--- config.mk ---
export PLATFORM = ihp-sg13g2
export DESIGN_NAME = hazard_stall_unit
export DESIGN_NICKNAME = d
export VERILOG_FILES = /design/src/rtl/hazard_stall_unit.sv
export SDC_FILE = /design/constraint.sdc
export NUM_CORES = 1
export LEC_CHECK = 0
export ABC_CLOCK_PERIOD_IN_PS = 3100
export BUFFER_PORTS_ARGS = -buffer_cell sg13g2_buf_4
export CELL_PAD_IN_SITES_DETAIL_PLACEMENT = 0
export CELL_PAD_IN_SITES_GLOBAL_PLACEMENT = 1
export CORE_UTILIZATION = 30
export DETAILED_ROUTE_END_ITERATION = 8
export PLACE_DENSITY_LB_ADDON = 0.12
export SLEW_MARGIN = 30
export SYNTH_ARGS = -nofsm -noshare
export SYNTH_HDL_FRONTEND = slang
export SYNTH_SLANG_ARGS = --single-unit
--- constraint.sdc ---
create_clock -name clk -period 3.1 [get_ports clk]
set_input_delay 0.155 -clock clk [delete_from_list [all_inputs] [get_ports clk]]
set_output_delay 0.155 -clock clk [all_outputs]
set_load 0.01 [all_outputs]
--- src/rtl/hazard_stall_unit.sv ---
// hazard_stall_unit: ID-stage stall/flush decision, SRAM-wait pipeline freeze,
// stall-cycle performance counter and sticky SRAM-timeout flag.
//
// state     | meaning
// ----------+-----------------------------------------------------------
// ST_RUN    | no SRAM access outstanding; wait_cnt held at 0
// ST_WAIT   | MEM stage waiting on mem_ready; wait_cnt counts wait cycles
module hazard_stall_unit #(
    parameter int REG_ADDR_LEN = 4,
    parameter int WAIT_TIMEOUT = 63,
    parameter int CNT_W        = 16
) (
    input  logic                    clk,
    input  logic                    rst,
    input  logic                    en_forwarding,
    input  logic                    id_valid,
    input  logic [REG_ADDR_LEN-1:0] id_src1,
    input  logic [REG_ADDR_LEN-1:0] id_src2,
    input  logic                    id_two_src,
    input  logic [REG_ADDR_LEN-1:0] exe_dst,
    input  logic                    exe_wb_en,
    input  logic                    exe_mem_r_en,
    input  logic [REG_ADDR_LEN-1:0] mem_dst,
    input  logic                    mem_wb_en,
    input  logic                    mem_req,
    input  logic                    mem_ready,
    input  logic                    branch_taken,
    output logic                    hazard_stall,
    output logic                    id_ex_flush,
    output logic                    pipe_freeze,
    output logic                    mem_timeout,
    output logic [CNT_W-1:0]        stall_count
);

    localparam int WCW = (WAIT_TIMEOUT < 1) ? 1 : $clog2(WAIT_TIMEOUT + 1);
    localparam logic [WCW-1:0] TIMEOUT_CNT = WCW'(WAIT_TIMEOUT);

    typedef enum logic {
        ST_RUN  = 1'b0,
        ST_WAIT = 1'b1
    } state_t;

    state_t           state_q, state_d;
    logic [WCW-1:0]   wait_cnt_q, wait_cnt_d;
    logic             mem_timeout_q, mem_timeout_d;
    logic [CNT_W-1:0] stall_cnt_q, stall_cnt_d;

    logic raw_exe;
    logic raw_mem;
    logic hz;
    logic at_timeout;

    // Source/destination matches; r0 is an ordinary register here.
    always_comb begin
        raw_exe = exe_wb_en && ((exe_dst == id_src1) ||
                                (id_two_src && (exe_dst == id_src2)));
        raw_mem = mem_wb_en && ((mem_dst == id_src1) ||
                                (id_two_src && (mem_dst == id_src2)));
        if (en_forwarding)
            hz = id_valid && raw_exe && exe_mem_r_en;
        else
            hz = id_valid && (raw_exe || raw_mem);
    end

    // Mealy control outputs: freeze beats branch squash beats hazard stall.
    always_comb begin
        at_timeout  = (wait_cnt_q == TIMEOUT_CNT);
        pipe_freeze = 1'b0;
        if (state_q == ST_RUN)
            pipe_freeze = mem_req && !mem_ready;
        else
            pipe_freeze = !mem_ready && !at_timeout;

        hazard_stall = 1'b0;
        id_ex_flush  = 1'b0;
        if (!pipe_freeze) begin
            if (branch_taken) begin
                id_ex_flush = 1'b1;
            end else begin
                hazard_stall = hz;
                id_ex_flush  = hz;
            end
        end
    end

    // Next-state for the SRAM wait FSM, its wait counter and the timeout flag.
    always_comb begin
        state_d       = state_q;
        wait_cnt_d    = wait_cnt_q;
        mem_timeout_d = mem_timeout_q;
        case (state_q)
            ST_RUN: begin
                wait_cnt_d = '0;
                if (mem_req && !mem_ready)
                    state_d = ST_WAIT;
            end
            ST_WAIT: begin
                if (mem_ready) begin
                    state_d    = ST_RUN;
                    wait_cnt_d = '0;
                end else if (at_timeout) begin
                    // Forced release: the access is abandoned and flagged.
                    state_d       = ST_RUN;
                    wait_cnt_d    = '0;
                    mem_timeout_d = 1'b1;
                end else begin
                    wait_cnt_d = wait_cnt_q + 1'b1;
                end
            end
            default: begin
                state_d    = ST_RUN;
                wait_cnt_d = '0;
            end
        endcase
    end

    // Saturating count of cycles spent stalled or frozen.
    always_comb begin
        stall_cnt_d = stall_cnt_q;
        if ((hazard_stall || pipe_freeze) && (stall_cnt_q != {CNT_W{1'b1}}))
            stall_cnt_d = stall_cnt_q + 1'b1;
    end

    // FSM register bank.
    always_ff @(posedge clk or posedge rst) begin
        if (rst) begin
            state_q       <= ST_RUN;
            wait_cnt_q    <= '0;
            mem_timeout_q <= 1'b0;
        end else begin
            state_q       <= state_d;
            wait_cnt_q    <= wait_cnt_d;
            mem_timeout_q <= mem_timeout_d;
        end
    end

    // Performance counter register.
    always_ff @(posedge clk or posedge rst) begin
        if (rst)
            stall_cnt_q <= '0;
        else
            stall_cnt_q <= stall_cnt_d;
    end

    assign mem_timeout = mem_timeout_q;
    assign stall_count = stall_cnt_q;

endmodule

# --- Word level (Yosys, flattened, before mapping) ---
# Cells that the tools add are included.
classes:
  addsub: 2
  n_eq_ne: 6
  muxes: 13
  bitwise: 2
  n_reduce_logical: 17
op_table:
  columns: ["cell", "n"]
  rows:
  - ["$add A16 B1 Y16 const B", 1]
  - ["$eq A4 B4 Y1", 4]
  - ["$ne A16 B16 Y1 const B", 1]
  - ["$mux W6", 2]
  - ["$pmux W6 S2", 1]
  - ["$logic_and A1 B1 Y1", 10]
  - ["$mux W1", 9]
  - ["$add A6 B1 Y6 const B", 1]
  - ["$eq A6 B6 Y1 const B", 1]
  - ["$logic_or A1 B1 Y1", 4]
  - ["$reduce_and A3 Y1", 1]
  - ["$logic_not A1 Y1", 2]
  - ["$not A1 Y1", 2]
  - ["$pmux W1 S2", 1]
word_totals:
  regBits: 24
  wordCells: 44

# --- Logic depth before layout (Yosys ltp) ---
# Gate-level depths: netlist of the first run.
depth:
  depth_word: 11
  depth_mapped: 7
  mapped_depth_nobuf: 6

# --- Least setup slack after synthesis of the first run ---
# No wires, ideal clock.
synth_path:
  path_type: "flip-flop to flip-flop"
  from: "reg stall_cnt_q[0], in the netlist stall_count[0]"
  to: "reg stall_cnt_q[6], in the netlist stall_count[6]"
  setup_time_ps: 126
  t_arrival_ps: 1110
  required_time_ps: 2974
  slack_ps: 1864
  stages_incl_launch_ff: 8
  n_path_buf: 1
  cell_sequence: "dfrbpq_1 nand4_1 or4_1 nor2_2 buf_8 nor3_1 a21oi_1 xnor2_1"
synth_between:
  elab_chain_len: 2
  elab_cells_between_ends: 3
synth_lines:
  columns: ["element", "line_no", "text"]
  rows:
  - ["start: declaration", "46", "logic [CNT_W-1:0] stall_cnt_q, stall_cnt_d;"]
  - ["start signal: assignment", "142", "stall_cnt_q <= stall_cnt_d;"]
  - ["branches (longest 2 deep; another with $add A16 B1 Y16)", null, null]
# Parallel ways; which one is timed is not known.
# A chain may end at the register's enable or synchronous reset.

# --- Final worst setup path of the first run ---
layout_path:
  from: "reg wait_cnt_q[0]"
  to: "out hazard_stall"
layout_between:
  elab_chain_len: 5
layout_lines:
  columns: ["element", "line_no", "text"]
  rows:
  - ["start: declaration", "44", "logic [WCW-1:0] wait_cnt_q, wait_cnt_d;"]
  - ["start signal: assignment", "132", "wait_cnt_q <= wait_cnt_d;"]
  - ["$eq A6 B6 Y1", "67", "at_timeout = (wait_cnt_q == TIMEOUT_CNT);"]
  - ["$logic_not A1 Y1", "72", "pipe_freeze = !mem_ready && !at_timeout;"]
  - ["$logic_and A1 B1 Y1", "72", null]
  - ["$mux W1", "69", "if (state_q == ST_RUN)"]
  - ["$mux W1", "76", "if (!pipe_freeze) begin"]
  - ["end: declaration", "28", "output logic hazard_stall,"]
# Every way passes these cells.

==> results.toml, run 1 <==
[status]
status = "finished, final reports clean"

[timing]
min_period_ns = 1.586
slew_headroom_pct = 85.10
setup_tns_ns = 0
rsz0062_at_grt = "no"
skew_ns = 0.001624
setup_ws_ns = 1.514
slew_violations = 0
drv_fanout = 0
finalCritPeriodShare_pct = 51.17
fmax_mhz = 630.4
finalSetupViolations = 0
worst_pin_slew_ns = 0.3736
hold_violations = 0

[yosys]
synth_compound_area_share_pct = 8.662
synth_common_cells = "24 x dfrbpq_1, 19 x xor2_1, 15 x nor3_1, 15 x xnor2_1, 13 x nor2_1"
avgSynthCellArea_um2 = 16.49
synthFlopType = "dfrbpq_1"
synth_comb_area_leader = "simple AND/OR/NAND/NOR gates"
synthSimpleGateAreaFrac_pct = 24.00
syn_nets = 187
yosysTopAreaCell = "dfrbpq_1"
syn-cell-area_mm2 = 0.002638
synthXorXnorAreaFrac_pct = 18.71
ys_seq_area_share_pct = 44.57
synth_area_leaders = "dfrbpq_1 45%, xor2_1 10%, xnor2_1 8.3%"
synth_top_area_share_pct = 44.57
synth_seq_cells = 24
ys_types = 29
yosysMostFrequentCell = "dfrbpq_1"
ys_warn_count = 1
syn-instance-count = 160
synthMuxAreaShare_pct = 1.376

[worst_hold_path]
min_path_type = "in -> async"

[route]
routed_wl_um = 5431
vias = 1294
route.detailed.drc = 0
wl_metal2_um = 2880
wire_per_inst_um = 25.38
drtAntennaViolNets = 0
drtIter0Drc = 50
vias_per_cell = 6.047
metal3_length_um = 2483
dr_wl_metal4_um = 67
drtPass1Iterations = 4

[place]
placed_cell_area_mm2 = 0.003304
dp_hpwl_um = 4543
routabilityCongestion = 0.5180
portBuffers = 46
dp_slack_ns = 1.571

[final_layout]
regArea_mm2 = 0.001176
num-fill-cells = 548
antenna_cells = 0
drive_gt1_share_pct = 25.23
final_area_mm2 = 0.003377
area_growth_pct = 27.99
multi_input_area_mm2 = 0.001392
nNetsFinal = 243

[cts]
cts_hold_buf = 0
htreeDepth = 2
numCtsBuffers = 5
ctsResizeCount = 0
cts.sinks = 24
cts_root_buf = "buf_4"
cts_buffer_depth = 2
cts_setup_buffers = 0
path_clk_slew_ns = 0.04
cts_tree = "built"
clk_latency_ns = 0.19

[power_and_ir_drop]
switchingPower_uw = 156.4
power_density_mw_per_mm2 = 229.3
power.leakage_nw = 332.5
intPower_uw = 617.7
power_switching_share_pct = 20.19
ir_drop_mv = 1.839
power.share.clock_pct = 15.9
pwr-share-seq_pct = 65.0
share_comb_of_total_power_pct = 19.2

[worst_setup_path]
worstPathRequired_ns = 2.94
path_max_fanout = 8
startpoint_type = "flop"
worstSetupPathType = "reg -> out"
endpoint_kind = "output port"
cp.arrival_ns = 1.43

[global_routing]
grt_pass1_wl_um = 8913
grt_pass1_vias = 1423
grt_overflow_total = 0
grtUsageTotal_pct = 4.835
grt_max_degree = 9
grt_antenna_before_repair = 0

[die]
dieWidth_um = 128.8
row_count = 24
tap_cells = 0
die-area_mm2 = 0.01658
die_h_um = 128.8
io_pins = 47
core_area_mm2 = 0.008448
initial_utilization_pct = 31.23

[run]
maxCapViolations = 0
[flip-flops by register name (all words and copies together) (netlist names)]
name / cells
mem_timeout: 1
stall_count: 16
state_q: 1
wait_cnt_q: 6
[cell families after synthesis]
group | Yosys count
AO/OA/AOI/OAI | 23
XOR/XNOR | 34
buffers and inverters | 8
flip-flops | 24
multiplexers | 2
AND/OR/NAND/NOR | 69
[worst max-delay path, stage by stage (launching register included)]
cell and delay, ns:
dfrbpq_1 0.23, and4_1 0.22, nand4_1 0.14, nand3b_1 0.16
buf_1 0.15, inv_1 0.12, nor2_1 0.10, buf_4 0.11
[final cells by class]
| cell class | count | area share [%] |
|---|---|---|
| repair buffers | 51 | 20.85 |
| multi-input cells | 128 | 41.21 |
| clock buffers | 5 | 2.149 |
| inverters | 6 | 0.9672 |
| flip-flops and latches | 24 | 34.82 |
[routing by layer]
metal   GRT usage [%]  part of all wire [%]
Metal4              0                   1.2
Metal3          7.987                    46
Metal2          11.78                    53
Metal5              0                     0
[metrics by stage]
step / util (%) / power, mW / cells / hold slack (ns)
after global routing: 39.97 / 0.8163 / 214 / 0.1818
after CTS: 39.97 / 0.7839 / 214 / 0.1845
after floorplan: - / 0.5698 / 160 / 0.2809
final: 39.97 / 0.7744 / 214 / 0.1854
after detailed placement: 39.11 / 0.6612 / 209 / 0.2777
after global placement: 39.11 / 0.6605 / 209 / 0.2776
[power by group through the flow]
stage,logic (mW),registers (mW),clock network [mW]
after global routing,0.165,0.508,0.143
after floorplan,0.0604,0.509,0
after global placement,0.152,0.508,0
after CTS,0.153,0.504,0.128
after detailed placement,0.152,0.509,0
final,0.148,0.503,0.123
[placed cells by master (no fill, tap or decap), types with 5 or more instances in the layout]
cell      synthesis  final
buf_4             1     51
dfrbpq_1         24     24
xor2_1           19     19
nor3_1           15     15
xnor2_1          15     15
nor2_1           13     13
nand2_1          10     10
a21oi_1          10     10
nand3_1           7      7
o21ai_1           7      7
inv_1             6      6
buf_1             0      5
[path summary, 6_finish.rpt]
check                                     from              to  slack [ns]  cells after the start
worst min-delay path                       rst  stall_count[4]        0.19                      2
worst max-delay path             wait_cnt_q[0]    hazard_stall        1.51                      7
worst max register to register  stall_count[0]  stall_count[6]        1.55                      7
min in group clk                  branch_taken  stall_count[1]        0.25                      4
max in group asynchronous                  rst  stall_count[3]        2.37                      4
worst min register to register     mem_timeout     mem_timeout        0.29                      2
No activity file was read; power rests on OpenSTA's default activity.
==> inputs of run 2 (changes only) <==
ABC_CLOCK_PERIOD_IN_PS = 1320   (was 3100)
clock period = 1.32 ns   (was 3.1 ns; I/O delays follow)
==> results.toml, run 2 (synthesis results as in run 1) <==
[worst_setup_path]
path_max_fanout = 4
r2r_cells = 8
startpoint_type = "flop"
endpoint_kind = "flop"
cp.arrival_ns = 1.37
worstPathRequired_ns = 1.40
worstSetupPathType = "reg -> reg"

[cts]
cts_hold_buf = 0
clk_latency_ns = 0.19
cts_tree = "built"
htreeDepth = 2
cts_root_buf = "buf_4"
numCtsBuffers = 5
path_clk_slew_ns = 0.05
cts_buffer_depth = 2
cts.sinks = 24

[timing]
skew_ns = 0.001962
drv_fanout = 0
finalSetupViolations = 0
hold_violations = 0
worst_pin_slew_ns = 0.2194
setup_tns_ns = 0
slew_violations = 0
finalCritPeriodShare_pct = 97.86
fmax_mhz = 774.2
min_period_ns = 1.292
hold_slack_ns = 0.1481
rsz0062_at_grt = "yes"
slew_headroom_pct = 91.25

[global_routing]
grt_pass1_vias = 1463
grt_overflow_total = 0
grt_pass1_wl_um = 9288
grt_max_degree = 9
grt_antenna_before_repair = 0
grtUsageTotal_pct = 5.054

[final_layout]
nNetsFinal = 269
num-fill-cells = 553
largest_reg_flops = 16
drive_gt1_share_pct = 27.92
final_area_mm2 = 0.003600
final_common_cell = "buf_4"
final_cell_mix = "51 x buf_4, 26 x buf_1, 20 x dfrbpq_1"
antenna_cells = 0
area_growth_pct = 36.45

[route]
vias = 1383
metal3_length_um = 2496
drtIter0Drc = 40
route.detailed.drc = 0
drtPass1Iterations = 4
dr_wl_metal4_um = 118
wl_metal2_um = 3350
drtAntennaViolNets = 0
routed_wl_um = 5964
wire_per_inst_um = 24.85
vias_per_cell = 5.763

[place]
placed_cell_area_mm2 = 0.003464
routabilityCongestion = 0.5190
portBuffers = 46
dp_hpwl_um = 4947

[status]
status = "finished, final reports clean"

[die]
die_h_um = 128.8
die-area_mm2 = 0.01658
dieWidth_um = 128.8
core_area_mm2 = 0.008448
tap_cells = 0
initial_utilization_pct = 31.23
row_count = 24
io_pins = 47

[power_and_ir_drop]
ir_drop_mv = 3.249
power_density_mw_per_mm2 = 520.7
power.leakage_nw = 318.5

[run]
maxCapViolations = 0

[worst_hold_path]
min_path_type = "in -> reg"
whs_path_depth = 3
## run 2: changes by cell type in the layout (fill, tap and decap cells not counted), moves of 4 or more
cell,delta
buf_1,+21
buf_2,+5
dfrbpq_1,-4
dfrbpq_2,+4
## run 2: routing by layer
layer   GRT usage, %  up-vias  share of wire, %
Metal4        0.1149        0               2.0
Metal5             0        -                 0
Metal1             -      738                 -
Metal3         7.657       20                42
Metal2         13.10      625                56
## run 2: worst paths after layout
path                            slack, ns           start         endpoint
worst min register to register       0.29     mem_timeout      mem_timeout
worst max-delay path                 0.03  stall_count[2]  stall_count[12]
min in group asynchronous            0.22             rst          state_q
max in group asynchronous            0.81             rst  stall_count[10]
worst min-delay path                 0.15       mem_ready          state_q
worst max register to register       0.03  stall_count[2]  stall_count[12]
## run 2: metrics by stage
stage / total power [mW] / worst slack (ns) / utilization [%] / instances
floorplan: 1.338 / 0.08367 / - / 160
detailed placement: 1.595 / 0.003497 / 41.00 / 231
finish: 1.875 / 0.02828 / 42.61 / 240
global route: 1.965 / -0.01410 / 42.61 / 240
CTS: 1.886 / 0.002301 / 41.92 / 236
global placement: 1.589 / 0.02807 / 41.00 / 231
## run 2: power breakdown
group / total [mW] / switching (mW) / internal [mW]
logic: 0.447 / 0.208 / 0.238
clock network: 0.295 / 0.155 / 0.140
registers: 1.13 / 0.0274 / 1.11
total: 1.87 / 0.390 / 1.48
## run 2: critical path: stages (launching register included)
cell and delay (ns):
dfrbpq_1 0.19, nand4_1 0.14, buf_1 0.14, nor2_1 0.11
buf_1 0.12, nand3_1 0.12, nor3_1 0.14, a21oi_1 0.12
xnor2_1 0.10
## run 2: area by class of cell
cell class / count / area [µm²] / area share (%)
multi-input combinational: 128 / 1408 / 39.11
sequential: 24 / 1183 / 32.86
timing repair buffer: 77 / 901.8 / 25.05
clock buffer: 5 / 72.58 / 2.016
inverter: 6 / 34.47 / 0.9577
## run 2: repair_timing
item	4_1_cts	5_1_grt
pin swaps	1	4
setup buffers	1	4
gates resized for setup	2	10
endpoints found under the setup margin	5	17
